The PDK used here is IHP SG13G2 with a modified .lib file: the timing, capacitance and power values were changed, while the .lef, .gds and wire RC files are unchanged. All results below are for the modified .lib, and differ from what the original PDK gives.

$ cat src/rtl/des_key_schedule_dec.sv
// rtl/des_key_schedule_dec.sv - DES decrypt-direction key scheduler, K16 down to K1
// Applies PC-1 once, then right-rotates C/D so each handshake exposes the next lower subkey.
module des_key_schedule_dec (
   input  logic        clk,
   input  logic        rst,
   input  logic        start,
   input  logic [63:0] key,
   output logic        busy,
   output logic        subkey_valid,
   input  logic        subkey_ready,
   output logic [47:0] subkey,
   output logic [3:0]  round,
   output logic        done
);

   localparam int pc1_tab [56] = '{
      57, 49, 41, 33, 25, 17,  9,
       1, 58, 50, 42, 34, 26, 18,
      10,  2, 59, 51, 43, 35, 27,
      19, 11,  3, 60, 52, 44, 36,
      63, 55, 47, 39, 31, 23, 15,
       7, 62, 54, 46, 38, 30, 22,
      14,  6, 61, 53, 45, 37, 29,
      21, 13,  5, 28, 20, 12,  4
   };

   localparam int pc2_tab [48] = '{
      14, 17, 11, 24,  1,  5,
       3, 28, 15,  6, 21, 10,
      23, 19, 12,  4, 26,  8,
      16,  7, 27, 20, 13,  2,
      41, 52, 31, 37, 47, 55,
      30, 40, 51, 45, 33, 48,
      44, 49, 39, 56, 34, 53,
      46, 42, 50, 36, 29, 32
   };

   typedef enum logic {
      IDLE,
      ISSUE
   } state_t;

   state_t      state, state_nxt;
   logic [27:0] c, d;
   logic [3:0]  rnd;
   logic        done_r;
   logic        handshake;
   logic        last;
   logic [3:0]  rnd_nxt;
   logic        rot_two;

   // FIPS bit n of a vector of width w lives at index w-n.
   function automatic logic [55:0] pc1(input logic [63:0] k);
      logic [55:0] r;
      r = '0;
      for (int i = 0; i < 56; i++) begin
         r[55-i] = k[64-pc1_tab[i]];
      end
      return r;
   endfunction

   function automatic logic [47:0] pc2(input logic [55:0] cd);
      logic [47:0] r;
      r = '0;
      for (int i = 0; i < 48; i++) begin
         r[47-i] = cd[56-pc2_tab[i]];
      end
      return r;
   endfunction

   function automatic logic [27:0] rotr(input logic [27:0] x, input logic two);
      return two ? {x[1:0], x[27:2]} : {x[0], x[27:1]};
   endfunction

   assign handshake = (state == ISSUE) && subkey_ready;
   assign last      = (rnd == 4'd15);
   assign rnd_nxt   = rnd + 4'd1;
   // Indices 1, 8 and 15 undo the single-bit encrypt shifts; all others rotate by two.
   assign rot_two   = !((rnd_nxt == 4'd1) || (rnd_nxt == 4'd8) || (rnd_nxt == 4'd15));

   always_ff @(posedge clk or posedge rst) begin
      if (rst) begin
         state <= IDLE;
      end else begin
         state <= state_nxt;
      end
   end

   always_comb begin
      state_nxt = state;
      case (state)
         IDLE:    if (start) state_nxt = ISSUE;
         ISSUE:   if (subkey_ready && last) state_nxt = IDLE;
         default: state_nxt = IDLE;
      endcase
   end

   always_ff @(posedge clk or posedge rst) begin
      if (rst) begin
         c      <= '0;
         d      <= '0;
         rnd    <= '0;
         done_r <= 1'b0;
      end else begin
         done_r <= handshake && last;
         if (state == IDLE) begin
            if (start) begin
               {c, d} <= pc1(key);
               rnd    <= '0;
            end
         end else if (handshake) begin
            if (last) begin
               rnd <= '0;
            end else begin
               rnd <= rnd_nxt;
               c   <= rotr(c, rot_two);
               d   <= rotr(d, rot_two);
            end
         end
      end
   end

   assign busy         = (state == ISSUE);
   assign subkey_valid = (state == ISSUE);
   assign subkey       = subkey_valid ? pc2({c, d}) : 48'h0;
   assign round        = rnd;
   assign done         = done_r;

endmodule

$ cat config.mk
export PLATFORM = ihp-sg13g2
export DESIGN_NAME = des_key_schedule_dec
export DESIGN_NICKNAME = d
export VERILOG_FILES = /design/src/rtl/des_key_schedule_dec.sv
export SDC_FILE = /design/constraint.sdc
export NUM_CORES = 1
export LEC_CHECK = 0
export BUFFER_PORTS_ARGS = -buffer_cell sg13g2_buf_1
export CORE_MARGIN = 20
export CORE_UTILIZATION = 28
export CTS_CLUSTER_SIZE = 6
export DETAILED_ROUTE_END_ITERATION = 8
export LIB_FILES = /design/modified/sg13g2_stdcell_typ_1p20V_25C.lib
export PLACE_DENSITY = 0.54
export SKIP_LAST_GASP = 1
export SLEW_MARGIN = 25
export SYNTH_ARGS = -nofsm -noshare
export SYNTH_HDL_FRONTEND = slang
export SYNTH_SLANG_ARGS = --single-unit
$ cat constraint.sdc
create_clock -name clk -period 1.9 [get_ports clk]
set_clock_uncertainty 0.15 [all_clocks]
set_input_delay 0.19 -clock clk [delete_from_list [all_inputs] [get_ports clk]]
set_output_delay 0.19 -clock clk [all_outputs]
set_load 0.02 [all_outputs]
$ cat ihp-sg13g2_excerpts/config.mk
# Some lines of ihp-sg13g2/config.mk
# A value set with ?= is a default, which the design's own settings replace.
export DONT_USE_CELLS += \
sg13g2_lgcp_1 \
sg13g2_sighold \
sg13g2_slgcp_1 \
sg13g2_dfrbp_2
export MIN_ROUTING_LAYER    ?= Metal2
export MAX_ROUTING_LAYER    ?= Metal5
$ cat ihp-sg13g2_excerpts/tech.lef
# Some lines of ihp-sg13g2/lef/sg13g2_tech.lef
LAYER Metal2
  TYPE ROUTING ;
  DIRECTION VERTICAL ;
  PITCH 0.48 ;
  WIDTH 0.20 ;
END Metal2
LAYER Metal3
  TYPE ROUTING ;
  DIRECTION HORIZONTAL ;
  PITCH 0.42 ;
  WIDTH 0.20 ;
END Metal3
LAYER Metal4
  TYPE ROUTING ;
  DIRECTION VERTICAL ;
  PITCH 0.48 ;
  WIDTH 0.20 ;
END Metal4
LAYER Metal5
  TYPE ROUTING ;
  DIRECTION HORIZONTAL ;
  PITCH 0.42 ;
  WIDTH 0.20 ;
END Metal5
# Some lines of ihp-sg13g2/lef/sg13g2_stdcell.lef
SITE CoreSite
  CLASS CORE ;
  SIZE 0.48 BY 3.78 ;
END CoreSite
$ cat ihp-sg13g2_excerpts/setRC.tcl
# Some lines of ihp-sg13g2/setRC.tcl
# kohm/um and pF/um, for estimates until the routed wires are extracted.
set_layer_rc -layer Metal2 -resistance 2.53519E-03 -capacitance 1.69121E-04
set_layer_rc -layer Metal3 -resistance 1.54329E-03 -capacitance 1.82832E-04
set_layer_rc -layer Metal4 -resistance 6.31424E-04 -capacitance 1.66454E-04
set_layer_rc -layer Metal5 -resistance 6.84051E-04 -capacitance 8.57431E-05
set_wire_rc -signal -resistance 2.07259E-03 -capacitance 1.73072E-04
set_wire_rc -clock -resistance 2.48603E-03 -capacitance 1.44812E-04
$ cat ihp-sg13g2_excerpts/modified/cells.lib
/* modified .lib: these are not the original PDK's values */
/* Excerpt of the modified library that the flow read. It holds, for a selection of cell families,
   the type with the most total area after synthesis (run 1). Some cells of the worst setup path
   after layout (run 1) are included. Some of that path's arcs have their delay table, with only the
   index points near the path's slews and loads. Further tables are examples, with their first few
   index points only. Other cells, attributes and tables are omitted. */
/* /design/modified/sg13g2_stdcell_typ_1p20V_25C.lib (modified) */
library (sg13g2_stdcell_typ_1p20V_25C) {
  delay_model : table_lookup;
  capacitive_load_unit (1,pf);
  leakage_power_unit : "1pW";
  time_unit : "1ns";
  voltage_unit : "1V";
  input_threshold_pct_fall : 50;
  input_threshold_pct_rise : 50;
  nom_voltage : 1.2;
  output_threshold_pct_fall : 50;
  output_threshold_pct_rise : 50;
  slew_lower_threshold_pct_fall : 20;
  slew_lower_threshold_pct_rise : 20;
  slew_upper_threshold_pct_fall : 80;
  slew_upper_threshold_pct_rise : 80;
  power_lut_template (POWER_7x7ds1) {
    variable_1 : input_transition_time;
    variable_2 : total_output_net_capacitance;
  }
  lu_table_template (TIMING_DELAY_7x7ds1) {
    variable_1 : input_net_transition;
    variable_2 : total_output_net_capacitance;
  }
  power_lut_template (passive_POWER_7x1ds1) {
    variable_1 : input_transition_time;
  }
  cell (sg13g2_a21o_1) {
    area : 12.7008;
    cell_leakage_power : 183.623;
    pin (X) {
      direction : "output";
      function : "((A1*A2)+B1)";
      timing () {
        related_pin : "A1";
        timing_sense : positive_unate;
        timing_type : combinational;
        cell_rise (TIMING_DELAY_7x7ds1) {
          index_1 ("0.0186, 0.0966");
          index_2 ("0.001, 0.0234, 0.039");
          values ( \
            "0.0734995, 0.137829, 0.17788", \
            "0.106145, 0.170588, 0.21062" \
          );
        }
      }
      internal_power () {
        related_pin : "B1";
        rise_power (POWER_7x7ds1) {
          index_1 ("0.0186, 0.0966");
          index_2 ("0.001, 0.0234, 0.039");
          values ( \
            "0.00528143, 0.00563309, 0.0056343", \
            "0.00498057, 0.00527902, 0.00539233" \
          );
        }
      }
    }
    pin (A1) {
      direction : "input";
      capacitance : 0.00222842;
      rise_capacitance : 0.00222218;
      fall_capacitance : 0.00223466;
    }
    pin (A2) {
      direction : "input";
      capacitance : 0.00230202;
      rise_capacitance : 0.00233814;
      fall_capacitance : 0.00226589;
    }
    pin (B1) {
      direction : "input";
      capacitance : 0.00215794;
      rise_capacitance : 0.00221069;
      fall_capacitance : 0.00210519;
    }
  }
  cell (sg13g2_and2_1) {
    area : 9.072;
    cell_leakage_power : 221.552;
    pin (X) {
      direction : "output";
      function : "(A*B)";
      timing () {
        related_pin : "A";
        timing_sense : positive_unate;
        timing_type : combinational;
        cell_rise (TIMING_DELAY_7x7ds1) {
          index_1 ("0.0186, 0.0966");
          index_2 ("0.001, 0.0234");
          values ( \
            "0.053701, 0.109416", \
            "0.0797746, 0.136278" \
          );
        }
      }
    }
    pin (A) {
      direction : "input";
      capacitance : 0.00213575;
      rise_capacitance : 0.00213727;
      fall_capacitance : 0.00213422;
    }
    pin (B) {
      direction : "input";
      capacitance : 0.00213034;
      rise_capacitance : 0.00217518;
      fall_capacitance : 0.0020855;
    }
  }
  cell (sg13g2_buf_1) {
    area : 7.2576;
    pin (X) {
      direction : "output";
      function : "A";
      timing () {
        related_pin : "A";
        timing_sense : positive_unate;
        timing_type : combinational;
        cell_rise (TIMING_DELAY_7x7ds1) {
          index_1 ("0.0186, 0.0966, 0.174");
          index_2 ("0.001, 0.0234, 0.039, 0.0648");
          values ( \
            "0.0506949, 0.117621, 0.162069, 0.235435", \
            "0.0846338, 0.152213, 0.196733, 0.269984", \
            "0.105864, 0.174195, 0.21863, 0.292005" \
          );
        }
      }
    }
    pin (A) {
      direction : "input";
      capacitance : 0.00233129;
      rise_capacitance : 0.00236151;
      fall_capacitance : 0.00230107;
    }
  }
  cell (sg13g2_buf_8) {
    area : 23.5872;
    cell_leakage_power : 1253.77;
    pin (X) {
      direction : "output";
      function : "A";
    }
    pin (A) {
      direction : "input";
      capacitance : 0.00882275;
      rise_capacitance : 0.00897012;
      fall_capacitance : 0.0086754;
    }
  }
  cell (sg13g2_dfrbpq_1) {
    area : 48.9888;
    cell_leakage_power : 602.409;
    pin (Q) {
      direction : "output";
      function : "IQ";
      timing () {
        related_pin : "CLK";
        timing_sense : non_unate;
        timing_type : rising_edge;
        cell_rise (TIMING_DELAY_7x7ds1) {
          index_1 ("0.0186, 0.0966");
          index_2 ("0.0234, 0.039");
          values ( \
            "0.186107, 0.222492", \
            "0.21815, 0.254633" \
          );
        }
      }
    }
    pin (CLK) {
      direction : "input";
      capacitance : 0.00252041;
      rise_capacitance : 0.00270211;
      fall_capacitance : 0.00230842;
      internal_power () {
        rise_power (passive_POWER_7x1ds1) {
          index_1 ("0.0186, 0.0966, 0.174");
          values ( \
            "0.00817463, 0.00788877, 0.00790831" \
          );
        }
      }
    }
    pin (D) {
      direction : "input";
      capacitance : 0.00129185;
      rise_capacitance : 0.00128267;
      fall_capacitance : 0.00130105;
    }
    pin (RESET_B) {
      direction : "input";
      capacitance : 0.00462886;
      rise_capacitance : 0.0046379;
      fall_capacitance : 0.00462133;
    }
    ff (IQ,IQN) {
      clear : "RESET_B'";
      clocked_on : "CLK";
      next_state : "D";
    }
  }
  cell (sg13g2_inv_1) {
    area : 5.4432;
    cell_leakage_power : 60.4831;
    pin (Y) {
      direction : "output";
      function : "!(A)";
      timing () {
        related_pin : "A";
        timing_sense : negative_unate;
        timing_type : combinational;
        cell_rise (TIMING_DELAY_7x7ds1) {
          index_1 ("0.0186, 0.0966");
          index_2 ("0.001, 0.0234");
          values ( \
            "0.0154235, 0.0636727", \
            "0.0298751, 0.0955342" \
          );
        }
      }
    }
    pin (A) {
      direction : "input";
      capacitance : 0.00246601;
      rise_capacitance : 0.00251051;
      fall_capacitance : 0.00242151;
    }
  }
  cell (sg13g2_mux2_1) {
    area : 18.144;
    cell_leakage_power : 302.997;
    pin (X) {
      direction : "output";
      function : "(!S*A0)+(S*A1)";
      timing () {
        related_pin : "A0";
        timing_sense : positive_unate;
        timing_type : combinational;
        cell_rise (TIMING_DELAY_7x7ds1) {
          index_1 ("0.0186, 0.0966");
          index_2 ("0.001, 0.0234, 0.039");
          values ( \
            "0.0451022, 0.0854183, 0.11076", \
            "0.0653764, 0.105882, 0.131279" \
          );
        }
      }
      internal_power () {
        related_pin : "S";
        rise_power (POWER_7x7ds1) {
          index_1 ("0.0186, 0.0966");
          index_2 ("0.001, 0.0234");
          values ( \
            "0.00962138, 0.0100248", \
            "0.00952456, 0.00990753" \
          );
        }
      }
    }
    pin (A0) {
      direction : "input";
      capacitance : 0.00211322;
      rise_capacitance : 0.00214549;
      fall_capacitance : 0.00208094;
    }
    pin (A1) {
      direction : "input";
      capacitance : 0.0021923;
      rise_capacitance : 0.00222444;
      fall_capacitance : 0.00216016;
    }
    pin (S) {
      direction : "input";
      capacitance : 0.00383824;
      rise_capacitance : 0.00387341;
      fall_capacitance : 0.00380306;
    }
  }
  cell (sg13g2_nand2_1) {
    area : 7.2576;
    cell_leakage_power : 124.306;
    pin (Y) {
      direction : "output";
      function : "!(A*B)";
      timing () {
        related_pin : "B";
        timing_sense : negative_unate;
        timing_type : combinational;
        cell_fall (TIMING_DELAY_7x7ds1) {
          index_1 ("0.0966, 0.174");
          index_2 ("0.001, 0.0234");
          values ( \
            "0.053128, 0.146903", \
            "0.0658344, 0.17476" \
          );
        }
      }
    }
    pin (A) {
      direction : "input";
      capacitance : 0.00268391;
      rise_capacitance : 0.00272271;
      fall_capacitance : 0.00264512;
    }
    pin (B) {
      direction : "input";
      capacitance : 0.00276965;
      rise_capacitance : 0.00287931;
      fall_capacitance : 0.00265999;
    }
  }
  cell (sg13g2_nor2b_1) {
    area : 9.072;
    cell_leakage_power : 143.284;
    pin (Y) {
      direction : "output";
      function : "!(A+!B_N)";
      timing () {
        related_pin : "A";
        timing_sense : negative_unate;
        timing_type : combinational;
        cell_rise (TIMING_DELAY_7x7ds1) {
          index_1 ("0.0186, 0.0966");
          index_2 ("0.001, 0.0234");
          values ( \
            "0.0226061, 0.107576", \
            "0.0372826, 0.13015" \
          );
        }
      }
    }
    pin (A) {
      direction : "input";
      capacitance : 0.00298195;
      rise_capacitance : 0.00305733;
      fall_capacitance : 0.00290657;
    }
    pin (B_N) {
      direction : "input";
      capacitance : 0.00231125;
      rise_capacitance : 0.00234205;
      fall_capacitance : 0.00228045;
    }
  }
  cell (sg13g2_o21ai_1) {
    area : 9.072;
    cell_leakage_power : 148.169;
    pin (Y) {
      direction : "output";
      function : "!((A1+A2)*B1)";
      timing () {
        related_pin : "A1";
        timing_sense : negative_unate;
        timing_type : combinational;
        cell_rise (TIMING_DELAY_7x7ds1) {
          index_1 ("0.0186, 0.0966, 0.174");
          index_2 ("0.001, 0.0234");
          values ( \
            "0.0507995, 0.169957", \
            "0.0724647, 0.194584", \
            "0.0865518, 0.215661" \
          );
        }
      }
    }
    pin (A1) {
      direction : "input";
      capacitance : 0.00320297;
      rise_capacitance : 0.00329097;
      fall_capacitance : 0.00311497;
    }
    pin (A2) {
      direction : "input";
      capacitance : 0.00317357;
      rise_capacitance : 0.00335116;
      fall_capacitance : 0.00299598;
    }
    pin (B1) {
      direction : "input";
      capacitance : 0.00304915;
      rise_capacitance : 0.00313464;
      fall_capacitance : 0.00296366;
    }
  }
  cell (sg13g2_xnor2_1) {
    area : 14.5152;
    cell_leakage_power : 198.662;
    pin (Y) {
      direction : "output";
      function : "!(A^B)";
      timing () {
        related_pin : "A";
        timing_sense : non_unate;
        timing_type : combinational;
        cell_rise (TIMING_DELAY_7x7ds1) {
          index_1 ("0.0186, 0.0966");
          index_2 ("0.001, 0.0234");
          values ( \
            "0.0495005, 0.169638", \
            "0.0745634, 0.198911" \
          );
        }
      }
    }
    pin (A) {
      direction : "input";
      capacitance : 0.00562179;
      rise_capacitance : 0.00565498;
      fall_capacitance : 0.0055886;
    }
    pin (B) {
      direction : "input";
      capacitance : 0.00508831;
      rise_capacitance : 0.00510961;
      fall_capacitance : 0.00506701;
    }
  }
}
Results with the modified .lib:
# [The excerpt's cells in the synthesized netlist (run 1)]
[synth_cells_by_type] cell="dfrbpq_1" n=62 total_area_um2=3037.3
[synth_cells_by_type] cell="mux2_1" n=107 total_area_um2=1941.4
[synth_cells_by_type] cell="a21o_1" n=52 total_area_um2=660.4
[synth_cells_by_type] cell="nor2b_1" n=53 total_area_um2=480.8
[synth_cells_by_type] cell="and2_1" n=43 total_area_um2=390.1
[synth_cells_by_type] cell="buf_8" n=8 total_area_um2=188.7
[synth_cells_by_type] cell="buf_1" n=18 total_area_um2=130.6
[synth_cells_by_type] cell="inv_1" n=17 total_area_um2=92.5
[synth_cells_by_type] cell="nand2_1" n=10 total_area_um2=72.6
[synth_cells_by_type] cell="o21ai_1" n=8 total_area_um2=72.6
[synth_cells_by_type] cell="xnor2_1" n=1 total_area_um2=14.5
[synth_cells_by_type] cell="types not in the excerpt (10)" n=33 total_area_um2=317.3
[synth_cells_by_type] cell="all cells" n=412 total_area_um2=7398.9

# [Worst setup path after layout (run 1), arc by arc]
# With extracted wires. A load is pins plus wire; the timer also models wire resistance, so a delay can differ from the table's value at that load.
[layout_launch] kind="reg2out" launch_clk_at_ns=0.3042
[layout_arcs] cell="dfrbpq_1" pins="CLK -> Q" edges="rise -> rise" wire_delay_in_ns=0.0000 in_slew_ns=0.0276 output_load_pF=0.0258 cell_delay_ns=0.1954 t_out_ns=0.4996
[layout_arcs] cell="buf_1" pins="A -> X" edges="rise -> rise" wire_delay_in_ns=0.0001 in_slew_ns=0.0930 output_load_pF=0.0357 cell_delay_ns=0.1850 t_out_ns=0.6847
[layout_arcs] cell="buf_2" pins="A -> X" edges="rise -> rise" wire_delay_in_ns=0.0005 in_slew_ns=0.1543 output_load_pF=0.0345 cell_delay_ns=0.1676 t_out_ns=0.8528
[layout_arcs] cell="buf_1" pins="A -> X" edges="rise -> rise" wire_delay_in_ns=0.0003 in_slew_ns=0.0834 output_load_pF=0.0258 cell_delay_ns=0.1531 t_out_ns=1.0062
[layout_arcs] cell="nand2_1" pins="B -> Y" edges="rise -> fall" wire_delay_in_ns=0.0003 in_slew_ns=0.1137 output_load_pF=0.0110 cell_delay_ns=0.0991 t_out_ns=1.1056
[layout_arcs] cell="inv_1" pins="A -> Y" edges="fall -> rise" wire_delay_in_ns=0.0001 in_slew_ns=0.0717 output_load_pF=0.0036 cell_delay_ns=0.0323 t_out_ns=1.1380
[layout_arcs] cell="buf_1" pins="A -> X" edges="rise -> rise" wire_delay_in_ns=0.0000 in_slew_ns=0.0247 output_load_pF=0.0229 cell_delay_ns=0.1186 t_out_ns=1.2566
[layout_capture] arrival_ns=1.2569 required_time_ns=1.5600 setup_slack_ns=0.3031

Results with the modified .lib:
==> impl_metrics.json, run 1 <==
{
  "status": "finished with violations",
  "violations": "fanout limit",
  "antenna_found_initial": 0,
  "cts-root-buf": "buf_8",
  "fin_tns_setup_ps": 0,
  "fin_ws_ps": 303,
  "final_antenna_net_count": 0,
  "wl_per_cell_um": 26.0,
  "worst_pin_slew_ps": 245,
  "crit_chain": "buf_1 -> buf_2 -> buf_1 -> nand2_1 -> inv_1 -> buf_1",
  "synth_cell_type_count": 21,
  "cts_resized": 0,
  "cts_tree": "done",
  "critPathMostFrequentCell": "buf_1",
  "p_seq_share_pct": 34.6,
  "crit_path_end_kind": "primary output",
  "drv_fanout": 1,
  "pwr-share-clk_pct": 25.3,
  "nets": 695,
  "numCtsBuffers": 17,
  "setup.worst_path.start_class": "flip-flop",
  "clk_path_buf_depth": 2,
  "fmax_ghz": 0.626,
  "mostFrequentLayoutCell": "buf_1",
  "pin_count": 123,
  "drive_above_1_share_pct": 4.47,
  "num-fill-cells": 1625,
  "area_delta_synth_final_pct": 35.1,
  "cp_slowest_stage_delay_ps": 200,
  "dp_worst_setup_slack_ps": 417,
  "yosys-top-cells-area": "dfrbpq_1 (41%), mux2_1 (26%), a21o_1 (8.9%), nor2b_1 (6.5%), and2_1 (5.3%)",
  "gr-total-overflow": 0,
  "comb_power_share_pct": 40.1,
  "yosysTopAreaCellShare_pct": 41.1,
  "yosys.area.top_type": "dfrbpq_1",
  "crit_required_ps": 1560,
  "numClockSinks": 62,
  "path_class": "reg -> out",
  "hold_buffers": 58,
  "place_congestion": 0.552,
  "synth.avg_cell_area_um2": 18.0,
  "drtPass1Iterations": 4,
  "sw_frac_of_total_pct": 29.0,
  "grt_usage_pct": 5.54,
  "path_clk_slew_ps": 30,
  "max-slew-margin-rel_pct": 90.2,
  "vias_per_cell": 5.48,
  "setup_viol": 0,
  "netlist_instances": 412,
  "core-area_mm2": 0.0258,
  "syn-cell-area_mm2": 0.00740,
  "nWellTaps": 0,
  "yosys_warnings": 1,
  "htree_levels": 4,
  "antenna_cells": 0,
  "clock_latency_ps": 310,
  "drc": 0,
  "grt_max_degree": 17,
  "dp_hpwl_um": 12800,
  "routed_wl_um": 16300,
  "drtIter0Drc": 132,
  "critical_path.top_delay_family": "buffers and inverters",
  "postLayoutCellArea_mm2": 0.0100,
  "die_w_um": 203,
  "floorplan.initialDensity_pct": 28.7,
  "seq_area_frac_synth_pct": 41.1,
  "dpl_cell_area_mm2": 0.00828,
  "grt_pass1_wl_um": 25900,
  "io_buffers": 114,
  "dp_cells": 550,
  "rsz0062_at_grt": "no",
  "fin_crit_ps": 1600,
  "die_y_um": 203,
  "worstPathArrival_ps": 1260,
  "drv_cap": 0,
  "final_cell_mix": "buf_1 (165), mux2_1 (107), dfrbpq_1 (62)",
  "synth_nets": 480,
  "maxSlewViolCount": 0,
  "netSwitchingPower_uw": 1860,
  "cellPowerDensity_mw_per_mm2": 642,
  "leakage_uw": 1.54,
  "grt_pass1_vias": 3912,
  "crit_fanout": 7,
  "hp-class": "in -> async",
  "finalCritPeriodShare_pct": 84.0,
  "fin_cells": 627,
  "num_rows": 42,
  "critPathSlowestCell": "dfrbpq_1",
  "hold_violations": 0,
  "post_cts.repair.setup_buffers": 0,
  "num_vias": 3434,
  "fin_util_pct": 38.8,
  "path_buf_inv": 5,
  "yosys_register_bits": 62,
  "dieArea_mm2": 0.0410,
  "p_int_uw": 4560,
  "max-vdd-ir-drop_uv": 3290
}
## tightest hold or removal path, stage by stage
cell,delay (ps)
buf_1,50
inv_1,30
buf_2,130
## area by class of cell
type	instances	area, µm²	share of cell area, %
Multi-Input combinational cell	297	3860	38.6
Sequential cell	62	3040	30.4
Timing Repair Buffer	232	2240	22.4
Clock buffer	19	767	7.68
Inverter	17	92.5	0.926
## metal layers
metal	up-vias	wire, µm	global-route usage, %
Metal4	0	41	0
Metal5	-	0	0
Metal2	1534	8910	13.8
Metal1	1888	-	-
Metal3	12	7370	8.91
## flip-flops by register name (all words and copies together) (netlist names)
| signal | flops |
|---|---|
| done | 1 |
| c | 28 |
| round | 4 |
| busy | 1 |
| d | 28 |
## synthesized netlist by cell type
library cell	count
a221oi_1	1
and2_1	43
buf_2	10
nor2b_1	53
and3_1	2
o21ai_1	8
nor2_1	5
inv_1	17
a22oi_1	5
nand2_1	10
buf_1	18
nand3_1	1
nor4_1	1
mux2_1	107
a21oi_1	5
dfrbpq_1	62
a21o_1	52
xnor2_1	1
buf_8	8
nor3_1	1
nand4_1	2
## worst paths after layout
kind                                      startpoint                   end  slack (ps)  cells past startpoint
worst min-delay path                             rst     d[11]$_DFFE_PP0P_          50                      3
max in group asynchronous                        rst  round[3]$_DFFE_PP0P_        1220                      4
worst max register to register  round[3]$_DFFE_PP0P_      c[9]$_DFFE_PP0P_         460                      6
worst max-delay path                  busy$_DFF_PP0_            subkey[38]         300                      6
min in group clk                   c[21]$_DFFE_PP0P_     c[21]$_DFFE_PP0P_         100                      2
worst min register to register     c[21]$_DFFE_PP0P_     c[21]$_DFFE_PP0P_         100                      2
## power by group through the flow
stage | Clock, µW | Sequential (µW) | Combinational [µW]
after floorplan | 0 | 2130 | 2040
after global placement | 0 | 2240 | 2530
after detailed placement | 0 | 2240 | 2550
after CTS | 1660 | 2230 | 2620
after global routing | 1720 | 2290 | 2830
final | 1620 | 2220 | 2570
## stage by stage
stage	hold WS (ps)	power (µW)
floorplan	72.7	4170
global placement	84.9	4770
detailed placement	90.7	4790
CTS	31.8	6520
global route	49.8	6840
finish	49.6	6420
## cells by family (layout without fill, tap and decap cells)
| kind of cell | count (synthesis) | count (layout) | share of synthesized area (%) |
|---|---|---|---|
| simple gates | 118 | 118 | 14.3 |
| mux | 107 | 107 | 26.2 |
| compound gates | 71 | 71 | 11.4 |
| flops | 62 | 62 | 41.1 |
| buf+inv | 53 | 268 | 6.79 |
| xor+xnor | 1 | 1 | 0.196 |
Note: power is estimated with default switching activity, not from simulation.
==> run 2, diff against run 1 <==
clock period = 1.7 ns   (was 1.9 ns; I/O delays follow)
Results with the modified .lib:
==> impl_metrics.json, run 2 (synthesized netlist as in run 1, its figures left out) <==
{
  "fin_cells": 631,
  "drtIter0Drc": 173,
  "path_buf_inv": 5,
  "numCtsBuffers": 17,
  "fmax_ghz": 0.642,
  "routed_wl_um": 16600,
  "max-slew-margin-rel_pct": 90.8,
  "nets": 699,
  "area_delta_synth_final_pct": 36.3,
  "htree_levels": 4,
  "die_y_um": 203,
  "drv_fanout": 1,
  "drc": 0,
  "floorplan.initialDensity_pct": 28.7,
  "gr-total-overflow": 0,
  "clk_path_buf_depth": 2,
  "drive_above_1_share_pct": 4.75,
  "worstPathArrival_ps": 1240,
  "crit_chain": "buf_4 -> buf_1 -> buf_2 -> buf_1 -> and2_1 -> buf_1",
  "path_class": "reg -> out",
  "final_cell_mix": "buf_1 (166), mux2_1 (107), dfrbpq_1 (62)",
  "cp_slowest_stage_delay_ps": 210,
  "leakage_uw": 1.53,
  "pin_count": 123,
  "final_antenna_net_count": 0,
  "r2r_slack_ps": 270,
  "maxSlewViolCount": 0,
  "vias_per_cell": 5.56,
  "dp_cells": 553,
  "hp-class": "in -> async",
  "holdWs_ps": 53.0,
  "mostFrequentLayoutCell": "buf_1",
  "grt_max_degree": 17,
  "crit_fanout": 8,
  "violations": "fanout limit",
  "crit_required_ps": 1380,
  "grt_pass1_vias": 3971,
  "path_clk_slew_ps": 30,
  "cellPowerDensity_mw_per_mm2": 719,
  "multi_input_area_mm2": 0.00386,
  "critical_path.top_delay_family": "buffers and inverters",
  "drtPass1Iterations": 5,
  "wl_per_cell_um": 26.3,
  "crit_path_end_kind": "primary output",
  "clock_latency_ps": 310,
  "timing.rr.start": "round[0]$_DFFE_PP0P_",
  "drv_cap": 0,
  "rsz0062_at_grt": "yes",
  "r2r_cells": 8,
  "max-vdd-ir-drop_uv": 4800,
  "dieArea_mm2": 0.0410,
  "regArea_mm2": 0.00304,
  "num_vias": 3506,
  "status": "finished with violations",
  "cp.depth": 6,
  "worst_pin_slew_ps": 231,
  "fin_crit_ps": 1560,
  "io_buffers": 114,
  "dp_hpwl_um": 12800,
  "core-area_mm2": 0.0258,
  "setup_viol": 0,
  "finalCritPeriodShare_pct": 91.6,
  "cts_tree": "done",
  "num_rows": 42,
  "num-fill-cells": 1620,
  "grt_usage_pct": 5.56,
  "critPathSlowestCell": "dfrbpq_1",
  "setup.worst_path.start_class": "flip-flop",
  "hold_violations": 0,
  "place_congestion": 0.555,
  "antenna_cells": 0,
  "fin_util_pct": 39.2,
  "nWellTaps": 0,
  "antenna_found_initial": 0,
  "fin_tns_setup_ps": 0,
  "cts-root-buf": "buf_8",
  "critPathMostFrequentCell": "buf_1",
  "r2r-end": "d[11]$_DFFE_PP0P_",
  "die_w_um": 203,
  "numClockSinks": 62,
  "grt_pass1_wl_um": 26400
}
-- run 2: changes by cell type in the layout (fill, tap and decap cells not counted), sizes merged --
cell         previous run  this run
buf                   193       196
dlygate4sd3            58        59
-- run 2: where the power goes --
group	internal (µW)	switching [µW]	total (µW)
clock network	1290	533	1820
logic	1700	1250	2950
registers	2140	344	2490
total	5130	2120	7260
-- run 2: layout make-up --
type                            instances  share of cell area (%)
Clock buffer                           19                    7.61
Sequential cell                        62                    30.1
Timing Repair Buffer                  236                    23.1
Inverter                               17                   0.917
Multi-Input combinational cell        297                    38.3
-- run 2: worst max path at each step --
stage | endpoint | start | slack, ps
floorplan | c[23]$_DFFE_PP0P_ | round[1]$_DFFE_PP0P_ | 480
global placement | d[15]$_DFFE_PP0P_ | round[1]$_DFFE_PP0P_ | 280
detailed placement | d[11]$_DFFE_PP0P_ | round[1]$_DFFE_PP0P_ | 260
CTS | subkey[14] | busy$_DFF_PP0_ | 20
global route | subkey[14] | busy$_DFF_PP0_ | -10
finish | subkey[13] | busy$_DFF_PP0_ | 140
-- run 2: what timing repair did --
action	in CTS	in global routing
endpoints found under the hold margin	60	0
setup buffers	0	0
setup endpoints to repair	0	15
gates resized for setup	0	5
hold buffers	59	0
-- run 2: metal layers --
metal   GRT usage (%)  vias up  wire (µm)
Metal5              0        -          0
Metal4              0        0         58
Metal3           8.81       15       7390
Metal2           14.0     1599       9170
Metal1              -     1892          -
-- run 2: through the flow --
step	worst slack (ps)	instance area, µm²	total power [µW]
detailed placement	256	8340	5400
global placement	280	8340	5380
CTS	16.4	10100	7330
floorplan	476	7400	4660
global route	-10.1	10100	7720
finish	142	10100	7260
==> run 3, diff against run 2 <==
CTS_CLUSTER_SIZE = unset   (was 6)
MAX_ROUTING_LAYER = Metal4   (was unset)
Results with the modified .lib:
==> impl_metrics.json, run 3 (synthesized netlist as in run 1, its figures left out) <==
{
  "status": "finished with violations",
  "violations": "fanout limit",
  "vias_per_cell": 5.54,
  "nets": 699,
  "critPathSlowestCell": "dfrbpq_1",
  "drtIter0Drc": 122,
  "fin_util_pct": 39.2,
  "fmax_ghz": 0.639,
  "path_clk_slew_ps": 30,
  "dieArea_mm2": 0.0410,
  "die_y_um": 203,
  "drv_cap": 0,
  "core-area_mm2": 0.0258,
  "grt_pass1_wl_um": 26500,
  "final_antenna_net_count": 0,
  "worst_pin_slew_ps": 246,
  "die_w_um": 203,
  "crit_path_end_kind": "primary output",
  "hp-class": "in -> async",
  "wl_per_cell_um": 26.3,
  "wl_metal3_um": 7370,
  "leakage_uw": 1.53,
  "antenna_cells": 0,
  "clock_latency_ps": 310,
  "gr-total-overflow": 0,
  "max-slew-margin-rel_pct": 90.2,
  "num_rows": 42,
  "grt_pass1_vias": 4010,
  "drv_fanout": 1,
  "pin_count": 123,
  "metal4WireLength_um": 86,
  "crit_fanout": 8,
  "floorplan.initialDensity_pct": 28.7,
  "finalCritPeriodShare_pct": 92.1,
  "post_cts.repair.setup_buffers": 0,
  "grt_usage_pct": 7.71,
  "fin_crit_ps": 1570,
  "area_delta_synth_final_pct": 36.3,
  "crit_required_ps": 1380,
  "drive_above_1_share_pct": 4.75,
  "num_vias": 3495,
  "cts_tree": "done",
  "critical_path.top_delay_family": "buffers and inverters",
  "wirelength_metal2_um": 9160,
  "rsz0062_at_grt": "yes",
  "hold_violations": 0,
  "drc": 0,
  "critPathMostFrequentCell": "buf_1",
  "io_buffers": 114,
  "grt_max_degree": 17,
  "htree_levels": 4,
  "final_cell_mix": "buf_1 (166), mux2_1 (107), dfrbpq_1 (62)",
  "cts-root-buf": "buf_8",
  "setup.worst_path.start_class": "flip-flop",
  "fin_ws_ps": 134,
  "cellPowerDensity_mw_per_mm2": 719,
  "numCtsBuffers": 17,
  "worstPathArrival_ps": 1250,
  "fin_tns_setup_ps": 0,
  "path_buf_inv": 5,
  "dp_worst_setup_slack_ps": 256,
  "dp_hpwl_um": 12800,
  "antenna_found_initial": 0,
  "max-vdd-ir-drop_uv": 4790,
  "clk_path_buf_depth": 2,
  "path_class": "reg -> out",
  "place_congestion": 0.680,
  "numClockSinks": 62,
  "holdWs_ps": 49.6,
  "cp_slowest_stage_delay_ps": 220,
  "nWellTaps": 0,
  "crit_chain": "buf_4 -> buf_1 -> buf_2 -> buf_1 -> and2_1 -> buf_1",
  "drtPass1Iterations": 4,
  "mostFrequentLayoutCell": "buf_1",
  "p_total_uw": 7260,
  "maxSlewViolCount": 0,
  "routed_wl_um": 16600,
  "setup_viol": 0
}
## run 3: cell type report
class / count / area (µm²)
clock buffers: 19 / 767
fillers: 1620 / 15700
inverters: 17 / 92.5
multi-input cells: 297 / 3860
flip-flops and latches: 62 / 3040
repair buffers: 236 / 2330
## run 3: metal layers
metal	part of all wire, %	track usage (%)	up-vias
Metal3	44	8.81	14
Metal2	55	14.0	1594
Metal1	-	-	1887
Metal5	0	-	-
Metal4	0.52	0	0
## run 3: final timing paths
check                                      from           endpoint  slack [ps]  cells after the start
max                              busy$_DFF_PP0_         subkey[13]         130                      6
min                                         rst   d[1]$_DFFE_PP0P_          50                      2
max reg2reg                round[0]$_DFFE_PP0P_  d[11]$_DFFE_PP0P_         260                      8
min reg2reg                   c[21]$_DFFE_PP0P_  c[21]$_DFFE_PP0P_         100                      2
max in group asynchronous                   rst  c[21]$_DFFE_PP0P_         950                      4
min in group clk              c[21]$_DFFE_PP0P_  c[21]$_DFFE_PP0P_         100                      2
## run 3: power by group
group          switching (µW)  total, µW  internal, µW
Clock                     533       1820          1290
Combinational            1250       2950          1700
Sequential                343       2490          2140
Total                    2120       7260          5130
## run 3: per-stage QoR
stage / std cells / area [µm²]
CTS: 631 / 10100
detailed placement: 553 / 8340
global placement: 553 / 8340
finish: 631 / 10100
floorplan: 412 / 7400
global route: 631 / 10100
## run 3: worst register-to-register path: cells and delay by family (launching register included)
kind	cells	stage delay [ps]
DFF	1	180
AOI/OAI and AO/OA	2	280
and+or+nand+nor	1	80
muxes	1	120
buffers and inverters	4	530
## run 3: timing repair
| action | 4_1_cts | 5_1_grt |
|---|---|---|
| hold buffers | 59 | 0 |
| endpoints found under the hold margin | 60 | 0 |
| endpoints found under the setup margin | 0 | 15 |
| resized for setup | 0 | 5 |
